$ cat src/rtl/class_merge.sv
// class_merge: merges two classed word streams through per-class FIFOs
// into one registered output using round-robin arbitration.
//   clk, reset            : clock, asynchronous active-high reset
//   push_0/in0, push_1/in1: per-class write request and data
//   almost_full           : downstream backpressure, 1 = do not send
//   out/out_class/valid_out: registered merged word, its class and valid
//   fifo_empty0/1, fifo_full0/1: per-class FIFO status
//   Error                 : sticky overflow flag (push dropped on full FIFO)
module class_merge #(
    parameter int DATA_SIZE  = 10,
    parameter int MAIN_SIZE  = 8,
    parameter int FIFO_DEPTH = 4
) (
    input  logic                 clk,
    input  logic                 reset,
    input  logic                 push_0,
    input  logic                 push_1,
    input  logic [DATA_SIZE-1:0] in0,
    input  logic [DATA_SIZE-1:0] in1,
    input  logic                 almost_full,
    output logic [DATA_SIZE-1:0] out,
    output logic                 valid_out,
    output logic                 out_class,
    output logic                 fifo_empty0,
    output logic                 fifo_empty1,
    output logic                 fifo_full0,
    output logic                 fifo_full1,
    output logic                 Error
);
    localparam int PW = $clog2(FIFO_DEPTH);
    typedef enum logic [1:0] {IDLE, GRANT0, GRANT1} state_t;
    state_t state, next_state;
    logic [1:0] push, pop, empty, full, ovf;
    logic [DATA_SIZE-1:0] din [2];
    logic [DATA_SIZE-1:0] head [2];
    logic [DATA_SIZE-1:0] sel;
    assign push = {push_1, push_0};
    assign din[0] = in0;
    assign din[1] = in1;
    assign fifo_empty0 = empty[0];
    assign fifo_empty1 = empty[1];
    assign fifo_full0 = full[0];
    assign fifo_full1 = full[1];
    for (genvar c = 0; c < 2; c++) begin : g_fifo
        logic [DATA_SIZE-1:0] mem [FIFO_DEPTH];
        logic [PW-1:0] wr_ptr, rd_ptr;
        logic [PW:0] count;
        logic wr;
        assign empty[c] = count == '0;
        assign full[c] = count == (PW+1)'(FIFO_DEPTH);
        // A full FIFO still accepts a push when the head leaves on the same edge.
        assign wr = push[c] && (!full[c] || pop[c]);
        assign ovf[c] = push[c] && full[c] && !pop[c];
        assign head[c] = mem[rd_ptr];
        always_ff @(posedge clk)
            if (wr) mem[wr_ptr] <= din[c];
        always_ff @(posedge clk or posedge reset)
            if (reset) begin
                wr_ptr <= '0;
                rd_ptr <= '0;
                count <= '0;
            end else begin
                if (wr) wr_ptr <= wr_ptr + 1'b1;
                if (pop[c]) rd_ptr <= rd_ptr + 1'b1;
                count <= count + (PW+1)'(wr) - (PW+1)'(pop[c]);
            end
    end
    // Arbitration looks only at pre-edge counts, so a word pushed this
    // cycle cannot be popped until the next one.
    always_comb begin
        pop = 2'b00;
        next_state = state;
        if (!almost_full) begin
            if (!empty[0] && (empty[1] || state != GRANT0)) pop = 2'b01;
            else if (!empty[1]) pop = 2'b10;
            next_state = pop[0] ? GRANT0 : pop[1] ? GRANT1 : state;
        end
    end
    assign sel = pop[1] ? head[1] : head[0];
    always_ff @(posedge clk or posedge reset)
        if (reset) begin
            state <= IDLE;
            out <= '0;
            out_class <= 1'b0;
            valid_out <= 1'b0;
            Error <= 1'b0;
        end else begin
            state <= next_state;
            valid_out <= |pop;
            Error <= Error | (|ovf);
            if (|pop) begin
                out <= {sel[DATA_SIZE-1:MAIN_SIZE], sel[MAIN_SIZE-1:0]};
                out_class <= pop[1];
            end
        end
endmodule

$ cat config.mk
export PLATFORM = asap7
export DESIGN_NAME = class_merge
export DESIGN_NICKNAME = d
export VERILOG_FILES = /design/src/rtl/class_merge.sv
export SDC_FILE = /design/constraint.sdc
export NUM_CORES = 1
export LEC_CHECK = 0
export BUFFER_PORTS_ARGS = -buffer_cell BUFx2_ASAP7_75t_R
export CAP_MARGIN = 20
export CELL_PAD_IN_SITES_DETAIL_PLACEMENT = 1
export CELL_PAD_IN_SITES_GLOBAL_PLACEMENT = 1
export CORE_MARGIN = 2
export CORE_UTILIZATION = 49
export CORNER = WC
export CTS_CLUSTER_DIAMETER = 5
export DETAILED_ROUTE_END_ITERATION = 6
export MAX_ROUTING_LAYER = M5
export PLACE_DENSITY_LB_ADDON = 0.1
export SYNTH_ARGS = -nofsm -noshare
export SYNTH_HDL_FRONTEND = slang
export SYNTH_SLANG_ARGS = --single-unit
$ cat constraint.sdc
# times in ps, capacitances in fF
create_clock -name clk -period 540 [get_ports clk]
set_input_delay 27 -clock clk [delete_from_list [all_inputs] [get_ports clk]]
set_output_delay 27 -clock clk [all_outputs]
set_load 2 [all_outputs]
# [Word level (Yosys, flattened, before mapping)]
# Memory sizes are Yosys's and may differ from the RTL's.
# Index checks and enable logic that the tools add are counted.
[totals] ff_bits=29 mem_bits_rw=80 inputBits=25 out_inout_bits=17 word_cells=58 mem_count=2
[memory_table] memory="g_fifo[0].mem" words=4 width=10 read_ports=1 rd_clocked_by_memory_dff=0 write_ports=1 line_no="45" rtl="logic [DATA_SIZE-1:0] mem [FIFO_DEPTH];"
[memory_table] memory="g_fifo[1].mem" words=4 width=10 read_ports=1 rd_clocked_by_memory_dff=0 write_ports=1 line_no="45"
[classes] add_sub_neg=8 n_eq_ne=3 mux=11 bitwise=2 n_reduce_logical=21
[ops] op="two-way mux 2 bit" n=6
[ops] op="two-way mux 10 bit" n=1
[ops] op="adder 2 x 1 -> 2 bit, second input constant" n=4
[ops] op="logical AND 1 bit" n=7
[ops] op="adder 3 x 1 -> 3 bit" n=2
[ops] op="== test 3 bit, second input constant" n=2
[ops] op="logical NOT 3 bit" n=2
[ops] op="subtractor 3 x 1 -> 3 bit" n=2
[ops] op="logical NOT 1 bit" n=5
[ops] op="two-way mux 1 bit" n=4
[ops] op="OR reduction 2 bit" n=2
[ops] op="logical OR 1 bit" n=3
[ops] op="!= test 2 x 1 -> 1 bit, second input constant" n=1
[ops] op="AND reduction 2 bit" n=1
[ops] op="nonzero test 2 bit" n=1
[ops] op="inverter 1 bit" n=1
[ops] op="OR 1 bit" n=1

# [Longest topological paths before layout]
# Gate-level depths: netlist (run 1).
[logic_depth] word_depth=10 ltp_mapped=9 depth_no_buf=8

# [Least setup slack after synthesis (run 1)]
# Ideal clock, no wire load.
[synth_path] kind="reg2reg" start="reg g_fifo[1].count[0]" end="reg g_fifo[0].count[2]" setup_ps=34.1 t_arrival_ps=495.0 required_time_ps=505.9 setup_slack_ps=10.9 path_stages_with_launch=9 n_path_buf=0 synth_period_minus_slack_ps=529.1 path_cell_list="DFFASRHQNx1 > NAND3x1 > INVx1 > OR3x1 > AO32x1 > AND2x2 > FAx1 > XNOR2x2 > XNOR2x2"
[synth_between] elab_chain_cells=10
[synth_lines] element="from (decl)" line_no="47" rtl="logic [PW:0] count;"
[synth_lines] element="from (signal assigned)" line_no="65" rtl="count <= count + (PW+1)'(wr) - (PW+1)'(pop[c]);"
[synth_lines] element="logical NOT 3 bit *" line_no="49" rtl="assign empty[c] = count == '0;"
[synth_lines] element="named net fifo_empty1" line_no="25" rtl="output logic fifo_empty1,"
[synth_lines] element="logical OR 1 bit *" line_no="74" rtl="if (!empty[0] && (empty[1] || state != GRANT0)) pop = 2'b01;"
[synth_lines] element="logical AND 1 bit *" line_no="74"
[synth_lines] element="two-way mux 2 bit *" line_no="74"
[synth_lines] element="two-way mux 2 bit * (2 in a row)" line_no="73" rtl="if (!almost_full) begin"
[synth_lines] element="logical OR 1 bit" line_no="52" rtl="assign wr = push[c] && (!full[c] || pop[c]);"
[synth_lines] element="logical AND 1 bit" line_no="52"
[synth_lines] element="adder 3 x 1 -> 3 bit" line_no="65"
[synth_lines] element="subtractor 3 x 1 -> 3 bit *" line_no="65"
[synth_lines] element="to (signal assigned)" line_no="65"
[synth_lines] element="to (decl)" line_no="47"
# Mark *: on every way through the listed nets, which the timed path passes. The rest lies on a longest branch. The select of a mux whose other input is x is not followed.
# A chain may end at the register's enable or synchronous reset.

# [Worst setup path after layout (run 1)]
[layout_path] start="reg g_fifo[1].count[0]" end="reg g_fifo[0].count[2]"
[layout_between] elab_chain_cells=10
[layout_lines] element="logical NOT 3 bit *" line_no="49"
[layout_lines] element="logical OR 1 bit *" line_no="74"
[layout_lines] element="logical AND 1 bit *" line_no="74"
[layout_lines] element="two-way mux 2 bit *" line_no="74"
[layout_lines] element="two-way mux 2 bit * (2 in a row)" line_no="73"
[layout_lines] element="logical OR 1 bit" line_no="52"
[layout_lines] element="logical AND 1 bit" line_no="52"
[layout_lines] element="adder 3 x 1 -> 3 bit" line_no="65"
[layout_lines] element="subtractor 3 x 1 -> 3 bit *" line_no="65"
# Every way passes the cells marked *; elsewhere a longest branch is shown, timed or not. The select of a mux whose other input is x is not followed.

==> metrics.csv, run 1 <==
metric;value;unit
outcome;complete, no violations;
Crit path top cell by count;XNOR2x2;
CTS Sinks;109;
Syn. warnings;1;
Mapped Avg Cell Area;0.1331;um^2
DP HPWL;1.265;mm
biggest area consumer among synthesized cells;DFFHQNx1;
CTS Buf Count;9;
total track usage;0.1003;
#FFs+latches synth;109;
NumNets Final;704;
MaxCap Viol Count;0;
final wirelength;1.828;mm
Least-Margin Pin Slew;217.6;ps
fraction of layout cells with a size suffix above 1;0.2859;
main flop type after synthesis;DFFHQNx1;
fin util;0.5465;
Iteration-0 DRC Markers;152;
io pins;42;
top-area cell type share of the netlist area;0.2795;
per-cell routed wire length;2.356;um
min-delay src;in1[2];
most used routing layer in global routing;M2;
total power;1047;uW
Hold EP;g_fifo[1].mem[1][2]$_DFFE_PP_;
vias in the first global route;5412;
htree depth;3;
final worst path period need;517.0;ps
CP max stage delay;107;ps
global route total overflow;0;
r2r setup slk;23;ps
Crit Path Category;reg -> reg;
share of synthesized flip-flops with an asynchronous set or reset;0.2661;
drt via density;7.429;
postcts setup bufs;0;
reg2reg end;g_fifo[0].count[2]$_DFF_PP0_;
Critical R2R Launch;g_fifo[1].count[0]$_DFF_PP0_;
largest net degree at the start of global routing;43;
Initial Utilization;0.5074;
Fmax achieved;1934;MHz
Final Cycle Share;0.9574;
Buf/Inv on CP;1;
GR Layer Usage M4;0.01817;
routability cong.;0.6091;
routed wl M4;148;um
area grow syn2layout;7.687;%
Antenna Cells;0;
Reg clk slew, reported paths;46;ps
Startpoint Class;flip-flop;
Pwr per Cell Area;11650;nW/um^2
Max-slew headroom;0.3199;
M3 routed WL;898;um
cts repair resizes;0;
clk buf depth;2;
register area share after synthesis;0.4113;
via count;5765;
crit end category;flip-flop;
CP max FO;4;
total die area;290.7;um^2
number of stages on the worst hold path;4;
die width;17.05;um
Routed M2 length;730;um
core area;164.5;um^2
Cell Rows;47;
slowest CP cell;DFFASRHQNx1;
Netlist Area Pre-Place;83.46;um^2
DR DRC count;0;
worst skew pair latency;98;ps
GR Util M3;0.1561;
clock root buffer;BUFx4;
M2 Use GR;0.1764;
leakage power;0.8580;uW
DRT antenna net count;0;
Hold Path Class;in -> reg;
total negative slack;0;ps
count leader, synth;DFFHQNx1;
Worst Reg-to-Reg Cells;8;
final setup fails;0;
worst-path cell chain;NAND3x1, INVx1, OR3x1, AO32x1, AND2x2, FAx1, XNOR2x2, XNOR2x2;
pins over their slew limit;0;
Post-Syn Instances;627;
Setup Skew;7.806;ps
TritonCTS clock tree;done;
Worst Path Required;611;ps
synth top area cells;DFFHQNx1 (28%), DFFASRHQNx1 (13%), NAND2x1 (7.1%), OA211x2 (6.7%), BUFx2 (6.0%);
first-pass GRT wire length;2.824;mm
RSZ-0062 raised after global routing;no;
IO buf count;41;
post-synth cell types;33;
WP data arrival;588;ps
peak supply drop;2.494;mV
Fin. Hold Viols;0;
DR pass1 iterations;4;
Die Ht;17.05;um
Commonest cells post-synth;DFFHQNx1 (80), INVx1 (71), BUFx2 (69), NAND2x1 (68), NOR2x1 (56);
delay-heaviest family, CP;simple AND/OR/NAND/NOR gates;
how the worst max path moves through the flow:
stage | start | to | slack [ps] | cells past startpoint
floorplan | g_fifo[1].count[0]$_DFF_PP0_ | g_fifo[0].count[2]$_DFF_PP0_ | 11 | 8
global placement | g_fifo[1].count[0]$_DFF_PP0_ | g_fifo[0].count[2]$_DFF_PP0_ | 45 | 8
detailed placement | g_fifo[1].count[0]$_DFF_PP0_ | g_fifo[0].count[2]$_DFF_PP0_ | 32 | 8
CTS | g_fifo[1].count[0]$_DFF_PP0_ | g_fifo[0].count[2]$_DFF_PP0_ | 23 | 8
global route | g_fifo[1].count[0]$_DFF_PP0_ | g_fifo[0].count[2]$_DFF_PP0_ | 10 | 8
finish | g_fifo[1].count[0]$_DFF_PP0_ | g_fifo[0].count[2]$_DFF_PP0_ | 23 | 8
flip-flops by register name (all words and copies together), names as in the netlist:
| signal | cells |
|---|---|
| state | 2 |
| valid_out | 1 |
| g_fifo.count | 6 |
| g_fifo.mem | 80 |
| g_fifo.wr_ptr | 4 |
| Error | 1 |
| out_class | 1 |
| g_fifo.rd_ptr | 4 |
| out | 10 |
cells by family (layout without fill, tap and decap cells):
family / count (synthesis) / after routing / share of synthesized area
simple gates: 163 / 163 / 0.1740
flops: 109 / 109 / 0.4113
fa+ha+maj: 2 / 2 / 0.004892
compound gates: 180 / 180 / 0.2650
buf+inv: 160 / 187 / 0.1212
xor+xnor: 12 / 12 / 0.02306
other cells: 1 / 29 / 0.0005241
power breakdown:
group          internal, uW  total (uW)  leakage [uW]  switching [uW]
Combinational           248         509         0.513             260
Clock                  53.4         112        0.0351            58.6
Sequential              354         426         0.310            71.9
tightest hold or removal path, stage by stage:
cell and delay [ps]:
BUFx2 23, BUFx2 30, AND3x1 24, AO32x1 28
what timing repair did:
item,4_1_cts,5_1_grt
hold buffers,42,0
hold endpoints to repair,109,0
endpoints found under the setup margin,0,0
layer usage:
metal / vias up / part of all wire
M1: 2200 / -
M2: 3240 / 0.40
M3: 291 / 0.49
M4: 34 / 0.081
M5: 0 / 0.027
M6: 0 / 0
M7: - / 0
layout by cell type (no fill, tap or decap), types with 12 or more instances in the layout:
cell type	netlist	layout
BUFx2	69	100
AO21x1	28	27
OA211x2	48	48
AO32x1	41	41
NAND2x1	68	68
OAI22x1	30	30
AND3x1	12	12
NOR2x1	56	56
DFFHQNx1	80	80
DFFASRHQNx1	29	29
TIEHIx1	1	29
INVx1	71	70
area by class of cell:
type,instances,area (um^2)
multi-input cells,357,38.99
well taps,94,2.741
flip-flops and latches,109,34.32
repair buffers,100,7.436
clock buffers,16,1.997
tie cells,29,1.268
inverters,71,3.120
fillers,1153,74.59
metrics by stage:
stage / hold slack (ps) / setup slack [ps] / cells / area (um^2)
after CTS: 4.021 / 23.34 / 776 / 89.87
after floorplan: 37.60 / 10.89 / 655 / 84.68
after detailed placement: 76.20 / 32.22 / 718 / 84.81
after global placement: 75.94 / 44.87 / 718 / 84.81
final: 7.634 / 22.99 / 776 / 89.87
after global routing: 0.2156 / 10.38 / 776 / 89.87
Power figures use the tool's default switching activity.
==> run 2: changes to the inputs <==
--- a/config.mk
+++ b/config.mk
@@ -10,7 +10,7 @@
 export CELL_PAD_IN_SITES_DETAIL_PLACEMENT = 1
 export CELL_PAD_IN_SITES_GLOBAL_PLACEMENT = 1
 export CORE_MARGIN = 2
-export CORE_UTILIZATION = 49
+export CORE_UTILIZATION = 40
 export CORNER = WC
 export CTS_CLUSTER_DIAMETER = 5
 export DETAILED_ROUTE_END_ITERATION = 6
==> metrics.csv, run 2 (synthesis results as in run 1) <==
metric;value;unit
core area;201.7;um^2
die width;18.44;um
TritonCTS clock tree;done;
CP max FO;4;
Die Ht;18.44;um
clk buf depth;2;
clock root buffer;BUFx4;
Setup Skew;7.168;ps
total die area;340.2;um^2
final wirelength;1.820;mm
total negative slack;0;ps
Iteration-0 DRC Markers;169;
io pins;42;
crit end category;flip-flop;
largest net degree at the start of global routing;43;
total power;1062;uW
DR pass1 iterations;4;
most frequent cells in the layout;BUFx2 (103), DFFHQNx1 (80), INVx1 (70), NAND2x1 (68), NOR2x1 (56);
largest registers;g_fifo.mem (80), out (10), g_fifo.count (6);
max FFs per register;80;
cts repair resizes;0;
Final Cycle Share;0.9519;
DRT antenna net count;0;
leading cell type in the layout, fill and taps excluded;BUFx2;
WP data arrival;585;ps
peak supply drop;2.400;mV
Pwr per Cell Area;11680;nW/um^2
MaxCap Viol Count;0;
pins over their slew limit;0;
htree depth;3;
Fin. Hold Viols;0;
routability cong.;0.5891;
Startpoint Class;flip-flop;
drt via density;7.228;
Crit Path Category;reg -> reg;
worst skew pair latency;98;ps
leakage power;0.8723;uW
Least-Margin Pin Slew;213.7;ps
vias in the first global route;5451;
DR DRC count;0;
final worst path period need;514.0;ps
Fmax achieved;1945;MHz
area grow syn2layout;8.892;%
per-cell routed wire length;2.304;um
postcts setup bufs;0;
CTS Sinks;109;
largest register by flop count;g_fifo.mem;
Cell Rows;52;
total track usage;0.08407;
Antenna Cells;0;
first-pass GRT wire length;2.850;mm
final setup margin;25.96;ps
via count;5710;
Initial Utilization;0.4138;
Worst Hold Margin;7.168;ps
placed insts;727;
Reg clk slew, reported paths;46;ps
fill count;1304;
DP Worst Slack;30.48;ps
NumNets Final;708;
final std cells w/o fill;790;
final setup fails;0;
fraction of layout cells with a size suffix above 1;0.2901;
Max-slew headroom;0.3323;
global route total overflow;0;
IO buf count;41;
RSZ-0062 raised after global routing;no;
Hold Path Class;in -> reg;
outcome;complete, no violations;
CTS Buf Count;9;
DP HPWL;1.276;mm
Worst Path Required;610;ps
run 2: area by class of cell:
class / count / area (um^2) / area share
inverters: 71 / 3.120 / 0.03433
repair buffers: 104 / 7.727 / 0.08503
well taps: 104 / 3.033 / 0.03337
multi-input cells: 357 / 38.99 / 0.4290
clock buffers: 16 / 2.420 / 0.02663
flip-flops and latches: 109 / 34.32 / 0.3777
tie cells: 29 / 1.268 / 0.01396
run 2: per-stage QoR:
| stage | utilization | cell area [um^2] |
|---|---|---|
| final | 0.4506 | 90.88 |
| after global routing | 0.4506 | 90.88 |
| after CTS | 0.4488 | 90.51 |
| after detailed placement | 0.4216 | 85.03 |
| after global placement | 0.4216 | 85.03 |
| after floorplan | - | 84.68 |
run 2: worst paths after layout:
kind                                                     from  cells after the start  slack (ps)                               to
worst max-delay path             g_fifo[1].count[0]$_DFF_PP0_                      8          26     g_fifo[0].count[2]$_DFF_PP0_
worst min-delay path                                   in1[0]                      4           7    g_fifo[1].mem[1][0]$_DFFE_PP_
worst max register to register   g_fifo[1].count[0]$_DFF_PP0_                      8          26     g_fifo[0].count[2]$_DFF_PP0_
worst min register to register  g_fifo[0].mem[0][0]$_DFFE_PP_                      1          77    g_fifo[0].mem[0][0]$_DFFE_PP_
max in group asynchronous                               reset                      4         465               out[7]$_DFFE_PP0P_
min in group asynchronous                               reset                      4          18  g_fifo[0].wr_ptr[1]$_DFFE_PP0P_
run 2: timing repair:
item | in CTS | in global routing
setup endpoints to repair | 0 | 0
hold buffers | 42 | 5
hold endpoints to repair | 109 | 5
run 2: metal layers:
metal,wire length (um),vias up,global-route usage
M1,-,2208,-
M2,764,3301,0.1464
M3,911,175,0.1329
M4,108,26,0.02129
M5,35,0,0.01206
M6,0,0,-
M7,0,-,-
run 2: critical path: stages, from the launching register on:
cell,delay (ps)
DFFASRHQNx1,106
NAND3x1,55
INVx1,37
OR3x1,54
AO32x1,54
AND2x2,37
FAx1,35
XNOR2x2,65
XNOR2x2,43
run 2: power breakdown:
part / total, uW / internal, uW / switching, uW
sequential: 425 / 354 / 70.7
clock: 129 / 68.9 / 60.5
combinational: 507 / 248 / 259
total: 1060 / 671 / 390
==> run 3: changes to the inputs <==
==> config.mk (replaced) <==
export PLATFORM = asap7
export DESIGN_NAME = class_merge
export DESIGN_NICKNAME = d
export VERILOG_FILES = /design/src/rtl/class_merge.sv
export SDC_FILE = /design/constraint.sdc
export NUM_CORES = 1
export LEC_CHECK = 0
export ABC_AREA = 1
export BUFFER_PORTS_ARGS = -buffer_cell BUFx2_ASAP7_75t_R
export CAP_MARGIN = 20
export CORE_MARGIN = 2
export CORE_UTILIZATION = 40
export CORNER = WC
export CTS_CLUSTER_DIAMETER = 5
export DETAILED_ROUTE_END_ITERATION = 6
export MAX_ROUTING_LAYER = M5
export SYNTH_ARGS = -nofsm -noshare
export SYNTH_HDL_FRONTEND = slang
export SYNTH_SLANG_ARGS = --single-unit
==> metrics.csv, run 3 <==
metric;value;unit
crit end category;flip-flop;
pins over their slew limit;0;
Fin. Hold Viols;0;
Max-slew headroom;0.2459;
DR pass1 iterations;2;
total track usage;0.07618;
postcts setup bufs;0;
M3 routed WL;780;um
io pins;42;
final setup fails;0;
DP HPWL;1.151;mm
htree depth;3;
peak supply drop;3.195;mV
largest net degree at the start of global routing;30;
first-pass GRT wire length;2.594;mm
via count;5521;
total negative slack;0;ps
routed wl M4;99;um
most frequent cells in the layout;OAI21x1 (135), INVx1 (117), BUFx2 (105), AO21x1 (103), DFFHQNx1 (80);
core area;206.3;um^2
Reg clk slew, reported paths;50;ps
per-cell routed wire length;1.854;um
Syn. warnings;1;
total die area;341.5;um^2
slowest CP cell;DFFASRHQNx1;
Cell Rows;53;
clock share of power;0.093;
DRT antenna net count;0;
main flop type after synthesis;DFFHQNx1;
worst skew pair latency;100;ps
MaxCap Viol Count;0;
Iteration-0 DRC Markers;101;
IO buf count;41;
Setup Skew;8.859;ps
Final Cycle Share;0.9426;
Hold Path Class;in -> reg;
Crit path top cell by count;OAI21x1;
largest register by flop count;g_fifo.mem;
final worst path period need;509.0;ps
max FFs per register;80;
global route total overflow;0;
Net Sw Frac;0.4201;
synth top area cells;DFFHQNx1 (28%), OAI21x1 (19%), DFFASRHQNx1 (13%), AO21x1 (11%), INVx1 (6.2%);
top-area cell type share of the netlist area;0.2782;
leading cell type in the layout, fill and taps excluded;OAI21x1;
DR DRC count;0;
CP max FO;26;
Initial Utilization;0.4065;
share of synthesized flip-flops with an asynchronous set or reset;0.2661;
clock root buffer;BUFx4;
fraction of layout cells with a size suffix above 1;0.2021;
Routed M2 length;660;um
final wirelength;1.591;mm
Post-Syn Instances;644;
Buf/Inv on CP;1;
Die Ht;18.48;um
Fmax achieved;1965;MHz
Netlist Area Pre-Place;83.86;um^2
RSZ-0062 raised after global routing;no;
Least-Margin Pin Slew;241.3;ps
NumNets Final;774;
Worst Hold Margin;1.405;ps
Startpoint Class;flip-flop;
CTS Buf Count;9;
drt via density;6.435;
Crit Path Category;reg -> reg;
Pwr per Cell Area;11300;nW/um^2
delay-heaviest family, CP;simple AND/OR/NAND/NOR gates;
leakage power;0.8861;uW
#FFs+latches synth;109;
CP max stage delay;140;ps
register area share after synthesis;0.4092;
die width;18.48;um
post-synth cell types;21;
NetSw;447.9;uW
worst-path cell chain;NAND2x2, NOR2x2, OAI21x1, OAI21x1, AND2x2, BUFx6f, AO21x1, NAND2x1;
clk buf depth;2;
vias in the first global route;5385;
largest registers;g_fifo.mem (80), out (10), g_fifo.count (6);
biggest area consumer among synthesized cells;DFFHQNx1;
TritonCTS clock tree;done;
CTS Sinks;109;
Worst Path Required;618;ps
Commonest cells post-synth;OAI21x1 (135), INVx1 (118), AO21x1 (104), DFFHQNx1 (80), NAND2x1 (47);
outcome;complete, no violations;
Pint;617.4;uW
Antenna Cells;0;
WP data arrival;587;ps
area grow syn2layout;12.53;%
routability cong.;0.5905;
sequential share of power;0.377;
count leader, synth;OAI21x1;
Combinational Power Share;0.530;
Mapped Avg Cell Area;0.1302;um^2
run 3: cell count changes after synthesis, moves of 18 or more:
cell / delta
BUFx2: -36
OA211x2: -48
OAI22x1: -30
NAND2x1: -21
OAI21x1: +134
NAND3x1: +25
AO32x1: -41
NOR2x1: -48
AOI21x1: +18
INVx1: +47
AO21x1: +76
run 3: area by class of cell:
type,instances,area [um^2]
flip-flops and latches,109,34.32
clock inverters,5,0.4374
inverters,118,5.176
fillers,1073,111.9
clock buffers,11,1.196
tie cells,29,1.268
multi-input cells,373,40.98
well taps,106,3.091
repair buffers,107,7.902
run 3: path summary, 6_finish.rpt:
path | slack (ps) | depth (start not counted) | from | endpoint
min in group asynchronous | 22 | 4 | reset | g_fifo[0].count[1]$_DFF_PP0_
max in group asynchronous | 464 | 4 | reset | out[7]$_DFFE_PP0P_
worst max register to register | 31 | 8 | g_fifo[1].count[1]$_DFF_PP0_ | g_fifo[0].mem[1][1]$_DFFE_PP_
worst max-delay path | 31 | 8 | g_fifo[1].count[1]$_DFF_PP0_ | g_fifo[0].mem[1][1]$_DFFE_PP_
worst min-delay path | 1 | 4 | in1[8] | g_fifo[1].mem[2][8]$_DFFE_PP_
worst min register to register | 87 | 1 | state[0]$_DFFE_PP0P_ | state[0]$_DFFE_PP0P_
run 3: per-stage QoR:
stage / std cells / worst slack (ps) / util / instance area, um^2 / total power (uW)
3_5_place_dp: 795 / 41.57 / 0.4329 / 89.32 / 976.8
2_1_floorplan: 672 / 41.43 / - / 85.09 / 908.4
4_1_cts: 856 / 34.83 / 0.4567 / 94.23 / 1074
3_3_place_gp: 795 / 47.56 / 0.4329 / 89.32 / 965.9
5_1_grt: 858 / 14.48 / 0.4574 / 94.38 / 1114
6_report: 858 / 31.01 / 0.4574 / 94.38 / 1066
run 3: kinds of logic after synthesis:
group | after synthesis | synth area share
simple gates | 98 | 0.1339
compound gates | 261 | 0.3268
fa+ha+maj | 2 | 0.004868
xor+xnor | 12 | 0.02295
other cells | 1 | 0.0005216
buf+inv | 161 | 0.1017
flops | 109 | 0.4092
run 3: repair_timing:
action                                  4_1_cts  5_1_grt
endpoints found under the setup margin        0        0
hold endpoints to repair                    114        2
hold buffers                                 45        2
resized for setup                             0        0
run 3: power by group through the flow:
stage                     clock (uW)  combinational, uW  sequential, uW
final                           98.7                565             402
after CTS                        101                570             403
after detailed placement           0                565             412
after global routing             106                599             409
after floorplan                    0                502             407
after global placement             0                556             410
run 3: metal layers:
metal / GRT usage / share of wire
M5: 0.02050 / 0.032
M2: 0.1306 / 0.41
M3: 0.1192 / 0.49
M7: - / 0
M4: 0.01378 / 0.062
M6: - / 0
run 3: worst register-to-register path, stage delays in order, from the launching register on:
cell and delay (ps):
DFFASRHQNx1 140, NAND2x2 47, NOR2x2 29, OAI21x1 36
OAI21x1 39, AND2x2 65, BUFx6f 60, AO21x1 53
NAND2x1 18
